==> config.mk <==
export PLATFORM = ihp-sg13g2
export DESIGN_NAME = uart_rx_frame_ctrl
export DESIGN_NICKNAME = d
export VERILOG_FILES = /design/src/rtl/uart_pkg.sv /design/src/rtl/uart_tick_gen.sv /design/src/rtl/uart_rx_frame_ctrl.sv
export SDC_FILE = /design/constraint.sdc
export NUM_CORES = 1
export LEC_CHECK = 0
export CAP_MARGIN = 30
export CORE_ASPECT_RATIO = 1.5
export CORE_MARGIN = 22
export CORE_UTILIZATION = 50
export DETAILED_ROUTE_END_ITERATION = 8
export DONT_BUFFER_PORTS = 1
export PLACE_DENSITY = 0.74
export SYNTH_ARGS = -nofsm -noshare
export SYNTH_HDL_FRONTEND = slang
export SYNTH_HIERARCHICAL = 1
export SYNTH_SLANG_ARGS = --single-unit
export TNS_END_PERCENT = 50
==> constraint.sdc <==
create_clock -name clk_in -period 2.2 [get_ports clk_in]
set_clock_uncertainty 0.1 [all_clocks]
set_input_delay 0.44 -clock clk_in [delete_from_list [all_inputs] [get_ports clk_in]]
set_output_delay 0.44 -clock clk_in [all_outputs]
set_load 0.05 [all_outputs]
==> src/rtl/uart_pkg.sv <==
// Shared types and constants for the UART receive framing controller.
package uart_pkg;

  localparam int OVERSAMPLE = 16;

  localparam logic [7:0] SYNC0_DEFAULT = 8'hAA;
  localparam logic [7:0] SYNC1_DEFAULT = 8'h55;

  typedef enum logic [2:0] {
    ST_HUNT0,
    ST_HUNT1,
    ST_LEN,
    ST_PAYLOAD,
    ST_CSUM
  } state_e;

  typedef enum logic [2:0] {
    ERR_OK      = 3'd0,
    ERR_LEN     = 3'd1,
    ERR_CSUM    = 3'd2,
    ERR_TIMEOUT = 3'd3,
    ERR_OVERRUN = 3'd4
  } err_e;

endpackage

==> src/rtl/uart_tick_gen.sv <==
// Free-running sample tick divider; a new divisor only takes effect at the
// start of a period, so a period in progress always completes unchanged.
module uart_tick_gen #(
  parameter int DIV_W = 16
) (
  input  logic             clk_in,
  input  logic             rst_n_in,
  input  logic [DIV_W-1:0] divisor_in,
  output logic             tick_out
);

  logic [DIV_W-1:0] cnt_q, cnt_d;
  logic [DIV_W-1:0] div_q, div_d;
  logic [DIV_W-1:0] period;
  logic             tick_q, tick_d;

  // Count 0 marks the first cycle of a period, where the divisor is captured.
  always_comb begin
    period = (cnt_q == '0) ? divisor_in : div_q;
    div_d  = period;
    tick_d = (period <= DIV_W'(1)) || (cnt_q == period - DIV_W'(1));
    cnt_d  = tick_d ? '0 : cnt_q + DIV_W'(1);
  end

  always_ff @(posedge clk_in or negedge rst_n_in) begin
    if (!rst_n_in) begin
      cnt_q  <= '0;
      div_q  <= '0;
      tick_q <= 1'b0;
    end else begin
      cnt_q  <= cnt_d;
      div_q  <= div_d;
      tick_q <= tick_d;
    end
  end

  assign tick_out = tick_q;

endmodule

==> src/rtl/uart_rx_frame_ctrl.sv <==
// Receive-path sequencer: paces the byte receiver, parses sync/len/payload/xor
// frames, forwards payload over valid/ready and reports per-frame status.
module uart_rx_frame_ctrl
  import uart_pkg::*;
#(
  parameter int         DIV_W         = 16,
  parameter int         MAX_LEN       = 64,
  parameter logic [7:0] SYNC0         = SYNC0_DEFAULT,
  parameter logic [7:0] SYNC1         = SYNC1_DEFAULT,
  parameter int         TIMEOUT_BYTES = 32
) (
  input  logic             clk_in,
  input  logic             rst_n_in,
  input  logic [DIV_W-1:0] divisor_in,
  output logic             sample_tick_out,
  input  logic             byte_valid_in,
  input  logic [7:0]       byte_in,
  output logic [7:0]       pkt_data_out,
  output logic             pkt_valid_out,
  output logic             pkt_last_out,
  input  logic             pkt_ready_in,
  output logic             frame_done_out,
  output logic [2:0]       frame_err_out,
  output logic             busy_out
);

  localparam int             TO_LIMIT  = OVERSAMPLE * TIMEOUT_BYTES;
  localparam int             TO_W      = $clog2(TO_LIMIT) + 1;
  localparam logic [TO_W-1:0] TO_LAST  = TO_W'(TO_LIMIT - 1);
  localparam logic [7:0]     MAX_LEN_B = 8'(MAX_LEN);

  state_e          state_q, state_d;
  err_e            err_q, err_d;
  logic [7:0]      csum_q, csum_d;
  logic [7:0]      remaining_q, remaining_d;
  logic [7:0]      data_q, data_d;
  logic            valid_q, valid_d;
  logic            last_q, last_d;
  logic            done_q, done_d;
  logic [TO_W-1:0] to_cnt_q, to_cnt_d;
  logic            tick;

  uart_tick_gen #(.DIV_W(DIV_W)) u_tick_gen (
    .clk_in    (clk_in),
    .rst_n_in  (rst_n_in),
    .divisor_in(divisor_in),
    .tick_out  (tick)
  );

  always_comb begin
    state_d     = state_q;
    err_d       = ERR_OK;
    done_d      = 1'b0;
    csum_d      = csum_q;
    remaining_d = remaining_q;
    data_d      = data_q;
    valid_d     = valid_q;
    last_d      = last_q;
    to_cnt_d    = to_cnt_q;

    if (valid_q && pkt_ready_in) begin
      valid_d = 1'b0;
      last_d  = 1'b0;
    end

    if (state_q == ST_HUNT0 || byte_valid_in) begin
      to_cnt_d = '0;
    end else if (tick) begin
      to_cnt_d = to_cnt_q + TO_W'(1);
    end

    // A byte always takes priority over a timeout landing on the same tick.
    if (byte_valid_in) begin
      case (state_q)
        ST_HUNT0: if (byte_in == SYNC0) state_d = ST_HUNT1;
        ST_HUNT1: begin
          if (byte_in == SYNC1) state_d = ST_LEN;
          else if (byte_in != SYNC0) state_d = ST_HUNT0;
        end
        ST_LEN: begin
          if (byte_in == 8'd0 || byte_in > MAX_LEN_B) begin
            done_d  = 1'b1;
            err_d   = ERR_LEN;
            state_d = ST_HUNT0;
          end else begin
            csum_d      = byte_in;
            remaining_d = byte_in;
            state_d     = ST_PAYLOAD;
          end
        end
        ST_PAYLOAD: begin
          if (valid_q && !pkt_ready_in) begin
            done_d  = 1'b1;
            err_d   = ERR_OVERRUN;
            state_d = ST_HUNT0;
          end else begin
            data_d      = byte_in;
            valid_d     = 1'b1;
            last_d      = (remaining_q == 8'd1);
            csum_d      = csum_q ^ byte_in;
            remaining_d = remaining_q - 8'd1;
            if (remaining_q == 8'd1) state_d = ST_CSUM;
          end
        end
        ST_CSUM: begin
          done_d  = 1'b1;
          err_d   = (byte_in == csum_q) ? ERR_OK : ERR_CSUM;
          state_d = ST_HUNT0;
        end
        default: state_d = ST_HUNT0;
      endcase
    end else if (state_q != ST_HUNT0 && tick && to_cnt_q == TO_LAST) begin
      done_d  = 1'b1;
      err_d   = ERR_TIMEOUT;
      state_d = ST_HUNT0;
    end
  end

  always_ff @(posedge clk_in or negedge rst_n_in) begin
    if (!rst_n_in) begin
      state_q     <= ST_HUNT0;
      err_q       <= ERR_OK;
      done_q      <= 1'b0;
      csum_q      <= '0;
      remaining_q <= '0;
      data_q      <= '0;
      valid_q     <= 1'b0;
      last_q      <= 1'b0;
      to_cnt_q    <= '0;
    end else begin
      state_q     <= state_d;
      err_q       <= err_d;
      done_q      <= done_d;
      csum_q      <= csum_d;
      remaining_q <= remaining_d;
      data_q      <= data_d;
      valid_q     <= valid_d;
      last_q      <= last_d;
      to_cnt_q    <= to_cnt_d;
    end
  end

  assign sample_tick_out = tick;
  assign pkt_data_out    = data_q;
  assign pkt_valid_out   = valid_q;
  assign pkt_last_out    = last_q;
  assign frame_done_out  = done_q;
  assign frame_err_out   = err_q;
  assign busy_out        = (state_q != ST_HUNT0);

endmodule

==> results of run 1 <==
[state kept, by name, indices dropped and copies added, names as in the netlist]
register and count:
csum_q 8, frame_done_out 1, frame_err_out 3, pkt_data_out 8, pkt_last_out 1, pkt_valid_out 1
remaining_q 8, state_q 3, to_cnt_q 10, u_tick_gen/cnt_q 16, u_tick_gen/div_q 16, u_tick_gen/tick_out 1
[Yosys cell counts, types with 10 or more instances]
master	n	area, µm²
nor2b_1	25	227
xnor2_1	25	363
mux2_1	21	381
nand3_1	28	254
mux2_2	11	220
nand2b_1	11	99.8
inv_1	17	92.5
o21ai_1	38	345
nor3_1	21	191
nand4_1	16	174
a21oi_1	25	227
nor2_1	31	225
and2_1	12	109
nor3_2	14	229
a221oi_1	10	145
nand3b_1	10	127
nand2_1	29	210
dfrbpq_1	76	3720
xor2_1	16	232
[critical path: cells and delay by family (launching register included)]
family                 cells  cell delay [ns]
AND/OR/NAND/NOR            4             0.62
buffers and inverters      4             0.51
XOR/XNOR                   2             0.23
flip-flops                 1             0.22
multiplexers               1             0.18
AO/OA/AOI/OAI              1             0.12
[repair_timing]
action / CTS / global route
setup buffers: 1 / 0
setup endpoints to repair: 8 / 16
pin swaps: 1 / 2
resized for setup: 0 / 5
[through the flow]
step           TNS (ns)  utilization, %  area [µm²]
3_5_place_dp    -0.0234            50.9        8660
6_report              0            55.6        9450
3_3_place_gp          0            50.9        8660
4_1_cts               0            55.5        9440
5_1_grt               0            55.6        9450
2_1_floorplan         0               -        8640
[per-layer routing]
layer   vias to the layer above  wire length, µm  GRT usage, %
Metal1                     1985                -             -
Metal4                        0              969         0.432
Metal2                     1872             9220          21.4
Metal5                        -                0             0
Metal3                      172             5990          9.12
[final cells by class]
class                           count  share of cell area, %
Sequential cell                    76                   39.4
Clock buffer                       17                   7.93
Clock inverter                      4                  0.230
Inverter                           17                  0.979
Multi-Input combinational cell    398                   47.8
Timing Repair Buffer               42                   3.61
[power by group through the flow]
stage / Clock [mW] / Combinational, mW / Sequential, mW
floorplan: 0 / 0.338 / 2.17
global placement: 0 / 0.454 / 2.16
CTS: 1.58 / 0.478 / 2.15
global route: 1.64 / 0.532 / 2.16
finish: 1.55 / 0.481 / 2.15
detailed placement: 0 / 0.474 / 2.16
[kinds of logic after synthesis]
family,Yosys count
xor gates and xnor gates,41
DFF,76
and+or+nand+nor,235
AOI/OAI and AO/OA,90
buffers and inverters,36
muxes,32
[worst paths after layout]
kind,to,slack (ns)
setup / recovery,u_tick_gen/tick_out,0.10
hold / removal,frame_err_out[0],0.12
setup reg to reg,u_tick_gen/tick_out,0.10
hold reg to reg,remaining_q[6],0.21
max in group asynchronous,remaining_q[4],1.78
min in group asynchronous,u_tick_gen/div_q[0],0.16
==> out/metrics.csv, run 1 <==
stage,metric,value,unit
outcome,status,"complete, but fails checks",
outcome,failing checks,max-fanout violations,
placement,post-DP HPWL,12.4,mm
clocking,Clock Latency Late Sink,0.29,ns
yosys,combinational family with the most area after synthesis,simple AND/OR/NAND/NOR gates,
power_and_ir_drop,Int Pwr,3.37,mW
layout,Filler cells,914,
power_and_ir_drop,pwr dens,443,nW/µm²
power_and_ir_drop,switching part of the total,19.4,%
routing,drt total wl,16.2,mm
clocking,TritonCTS clock tree,done,
timing,Slew Limit Headroom,85.9,%
floorplan,die area,31000,µm²
worst_setup_path,r2r startpoint,u_tick_gen/cnt_q[7],
worst_setup_path,Crit. End Element,register,
clocking,CTS Hold Bufs,0,
yosys,Post-Syn Instances,510,
yosys,flip-flop and latch count after synthesis,76,
placement,# port buffers,0,
yosys,Avg Synthesized Cell Area,16.9,µm²
layout,area occupied by multi-input gates,4520,µm²
yosys,number of distinct library cells after synthesis,37,
global_route,vias in the first global route,3771,
routing,Via-to-Cell Ratio,7.27,
floorplan,tap cells,0,
global_route,antenna violations before repair,0,
worst_setup_path,Crit path arrival time,2.18,ns
timing,Min Hold Slack,0.121,ns
power_and_ir_drop,Max VDD drop,3200,µV
power_and_ir_drop,Leak,530,nW
worst_setup_path,worst r2r path cells,12,
power_and_ir_drop,Combinational Power Share,11.5,%
worst_setup_path,Setup crit start kind,register,
power_and_ir_drop,sw power,813,µW
yosys,mux contribution to synthesized area,6.95,%
floorplan,Starting Density,50.9,%
yosys,post-synthesis compound-gate area fraction,10.7,%
power_and_ir_drop,part of the power in registers,51.4,%
run,max cap viols,0,
clocking,Clock transition at path regs,0.03,ns
layout,share of layout cells above drive strength 1,12.3,%
floorplan,Core Region,17000,µm²
worst_setup_path,"critical path fanouts, max",8,
clocking,Root Driver,buf_8,
routing,vias,4029,
timing,final-report max-slew violation count,0,
routing,ANT nets after route,0,
yosys,simple-gate share of the synthesized area,27.7,%
layout,register area,3730,µm²
yosys,Syn Std Cell Area,8640,µm²
floorplan,DIE WIDTH,151,µm
timing,fin crit share,95.4,%
timing,setup ws final,0.100,ns
worst_setup_path,CP Data Required Time,2.28,ns
floorplan,num ports,44,
global_route,first-pass GRT wire length,25.6,mm
clocking,clock buffer count from CTS,17,
yosys,XOR/XNOR Fraction of Synth Area,6.89,%
floorplan,die height,205,µm
layout,post-route non-filler standard cell count,554,
clocking,clock sinks,76,
timing,Setup Viol. Count Final,0,
worst_setup_path,CP Launch Point,u_tick_gen/cnt_q[7],
yosys,post-synthesis sequential area ratio,43.1,%
timing,f_max,476,MHz
routing,DRC,0,
timing,unrepaired setup endpoints after global routing,no,
clocking,Max Buffers Root-to-Sink,2,
placement,Final GP Congestion,0.514,
worst_hold_path,WHS Path Cells,1,
power_and_ir_drop,Overall Power,4.18,mW
worst_setup_path,"slowest stage cell, crit path",and4_2,
global_route,Overflow after GRT,0,
placement,Placed Cells,532,
global_route,total track usage,7.30,%
worst_hold_path,min-delay worst type,input port to register,
worst_setup_path,crit-path cells,"nor4_2, nand4_1, buf_2, buf_2, buf_1, mux2_2, xnor2_1, xnor2_1, a221oi_1, and4_2, buf_4, or2_2",
placement,Setup WS pre-CTS,-0.0234,ns
power_and_ir_drop,Clk pwr share,37.1,%
layout,Final #Nets,580,
worst_setup_path,delay of the slowest cell on the worst path,0.23,ns
worst_setup_path,critical path class,register to register,
routing,drt wl/cell,29.2,µm
timing,Tightest Pin Transition,0.353,ns
layout,diode count,0,
routing,router iterations before antenna repair,5,
timing,Final Critical Period,2.10,ns
timing,max-fanout violation count,1,
layout,most common library cell in the layout ignoring fill and taps,dfrbpq_1,
yosys,post-synth net total,538,
worst_hold_path,Worst Min Path Start,byte_valid_in,
routing,1st-iter DRT viols,255,
global_route,largest net degree at the start of global routing,77,
yosys,"Top FF cell, synth",dfrbpq_1,
layout,Syn-to-layout area delta,9.34,%
yosys,Synth warnings,4,
floorplan,Core Rows,42,
timing,Fin. Hold Viols,0,
layout,most frequent cells in the layout,"dfrbpq_1, o21ai_1, buf_1",
clocking,Clock H-tree levels,4,
(Power assumes the default switching activity.)
==> run 2: changes to the inputs <==
--- a/config.mk
+++ b/config.mk
@@ -9,6 +9,7 @@
 export CORE_ASPECT_RATIO = 1.5
 export CORE_MARGIN = 22
 export CORE_UTILIZATION = 50
+export CTS_BUF_LIST = sg13g2_buf_4
 export DETAILED_ROUTE_END_ITERATION = 8
 export DONT_BUFFER_PORTS = 1
 export PLACE_DENSITY = 0.74
==> run 2 against run 1 <==
  * The run still ends with max-fanout violations unresolved
  * Final cell count unchanged
  * Combinational power about the same
  * Power is 23% lower
  * Clock power decreased by 62%
  * Sequential power hardly changed
  * Global-route usage down 0.21 points
  * Critical endpoint unchanged
==> out/metrics.csv, run 2 (same netlist as run 1, synthesis figures left out) <==
stage,metric,value,unit
layout,most common library cell in the layout ignoring fill and taps,dfrbpq_1,
floorplan,tap cells,0,
layout,Filler cells,945,
routing,Metal2 WL,8.94,mm
power_and_ir_drop,switching part of the total,20.6,%
routing,DRC,0,
timing,Final Critical Period,2.10,ns
worst_setup_path,critical path class,register to register,
layout,register area,3730,µm²
routing,drt total wl,15.9,mm
timing,f_max,476,MHz
worst_setup_path,CP Data Required Time,2.27,ns
placement,post-DP HPWL,12.4,mm
layout,area occupied by multi-input gates,4520,µm²
clocking,Clock H-tree levels,4,
routing,1st-iter DRT viols,250,
clocking,clock sinks,76,
routing,ANT nets after route,0,
global_route,total track usage,7.09,%
timing,Fin. Hold Viols,0,
placement,placed cell area,8660,µm²
power_and_ir_drop,part of the power in registers,66.6,%
routing,Via-to-Cell Ratio,7.15,
layout,most frequent cells in the layout,"dfrbpq_1, o21ai_1, buf_1",
timing,setup ws final,0.0973,ns
timing,fin crit share,95.6,%
worst_hold_path,min-delay worst type,input port to register,
worst_setup_path,Crit. End Element,register,
routing,Metal3 WL,5.93,mm
global_route,largest net degree at the start of global routing,77,
worst_setup_path,Setup crit start kind,register,
floorplan,Core Rows,42,
timing,max-fanout violation count,1,
timing,Tightest Pin Transition,0.340,ns
clocking,clock buffer count from CTS,17,
power_and_ir_drop,Max VDD drop,2180,µV
floorplan,die height,205,µm
worst_setup_path,Crit path arrival time,2.17,ns
power_and_ir_drop,Clk pwr share,18.5,%
layout,fin util,52.6,%
floorplan,Core Region,17000,µm²
placement,Final GP Congestion,0.514,
timing,Min Hold Slack,0.130,ns
power_and_ir_drop,Overall Power,3.22,mW
routing,Metal4 routed WL,1.03,mm
floorplan,DIE WIDTH,151,µm
floorplan,num ports,44,
timing,final-report max-slew violation count,0,
floorplan,Starting Density,50.9,%
power_and_ir_drop,Int Pwr,2.56,mW
layout,share of layout cells above drive strength 1,12.3,%
power_and_ir_drop,pwr dens,360,nW/µm²
global_route,antenna violations before repair,0,
routing,Top Metal Used,Metal4,
worst_setup_path,"slowest stage cell, crit path",and4_2,
routing,drt wl/cell,28.7,µm
power_and_ir_drop,Leak,545,nW
global_route,first-pass GRT wire length,25.1,mm
worst_setup_path,delay of the slowest cell on the worst path,0.23,ns
layout,registers with the most flip-flops,"u_tick_gen/cnt_q: 16 flops, u_tick_gen/div_q: 16 flops, to_cnt_q: 10 flops",
placement,Setup WS pre-CTS,-0.0234,ns
layout,Final #Nets,580,
clocking,Clock Latency Late Sink,0.29,ns
layout,diode count,0,
run,max cap viols,0,
timing,Setup Viol. Count Final,0,
outcome,status,"complete, but fails checks",
outcome,failing checks,max-fanout violations,
timing,Slew Limit Headroom,86.4,%
floorplan,die area,31000,µm²
routing,router iterations before antenna repair,4,
placement,# port buffers,0,
global_route,vias in the first global route,3745,
routing,vias,3960,
timing,unrepaired setup endpoints after global routing,no,
global_route,Overflow after GRT,0,
power_and_ir_drop,Combinational Power Share,14.9,%
worst_setup_path,"critical path fanouts, max",8,
power_and_ir_drop,sw power,663,µW
clocking,Clock transition at path regs,0.04,ns
clocking,Max Buffers Root-to-Sink,2,
worst_setup_path,crit-path cells,"nor4_2, nand4_1, buf_2, buf_2, buf_1, mux2_2, xnor2_1, xnor2_1, a221oi_1, and4_2, buf_4, or2_2",
clocking,TritonCTS clock tree,done,
layout,design area,8950,µm²
layout,Syn-to-layout area delta,3.53,%
clocking,Root Driver,buf_4,
## run 2: changes by cell type in the layout (fill, tap and decap cells not counted)
cell and change:
buf_8 -1, buf_4 +17, buf_16 -16
## run 2: what timing repair did
item / 4_1_cts / 5_1_grt
hold buffers: 0 / 0
endpoints found under the setup margin: 7 / 16
resized for setup: 0 / 5
pin swaps: 1 / 2
setup buffers: 1 / 0
## run 2: cell type report
type,instances,area share [%]
multi-input combinational,398,50.5
sequential,76,41.7
clock buffer,17,2.76
timing repair buffer,42,3.81
inverter,17,1.03
clock inverter,4,0.243
## run 2: path summary, 6_finish.rpt
check	startpoint	to	slack, ns	cells past startpoint
worst max-delay path	u_tick_gen/cnt_q[7]	u_tick_gen/tick_out	0.1	12
worst min-delay path	byte_valid_in	frame_err_out[1]	0.13	1
worst max register to register	u_tick_gen/cnt_q[7]	u_tick_gen/tick_out	0.1	12
worst min register to register	remaining_q[6]	remaining_q[6]	0.21	1
max in group asynchronous	rst_n_in	u_tick_gen/cnt_q[10]	1.78	0
min in group asynchronous	rst_n_in	u_tick_gen/div_q[0]	0.16	0
## run 2: critical path: cells and delay by family (launching register included)
kind / cells / cell delay [ns]
XOR/XNOR: 2 / 0.23
AND/OR/NAND/NOR: 4 / 0.62
flip-flops: 1 / 0.22
AO/OA/AOI/OAI: 1 / 0.12
multiplexers: 1 / 0.18
buffers and inverters: 4 / 0.51
## run 2: routing by layer
metal | global-route usage (%) | vias to the layer above
Metal1 | - | 1983
Metal3 | 9.05 | 160
Metal5 | 0 | -
Metal2 | 20.5 | 1817
Metal4 | 0.462 | 0
## run 2: stage by stage
step,cells,TNS (ns)
2_1_floorplan,510,0
3_3_place_gp,532,0
3_5_place_dp,532,-0.0234
4_1_cts,554,0
5_1_grt,554,0
6_report,554,0
## run 2: power by group through the flow
stage | clock, mW | sequential [mW] | combinational (mW)
floorplan | 0 | 2.17 | 0.338
global placement | 0 | 2.16 | 0.454
detailed placement | 0 | 2.16 | 0.474
CTS | 0.616 | 2.14 | 0.476
global route | 0.671 | 2.15 | 0.530
finish | 0.596 | 2.14 | 0.480
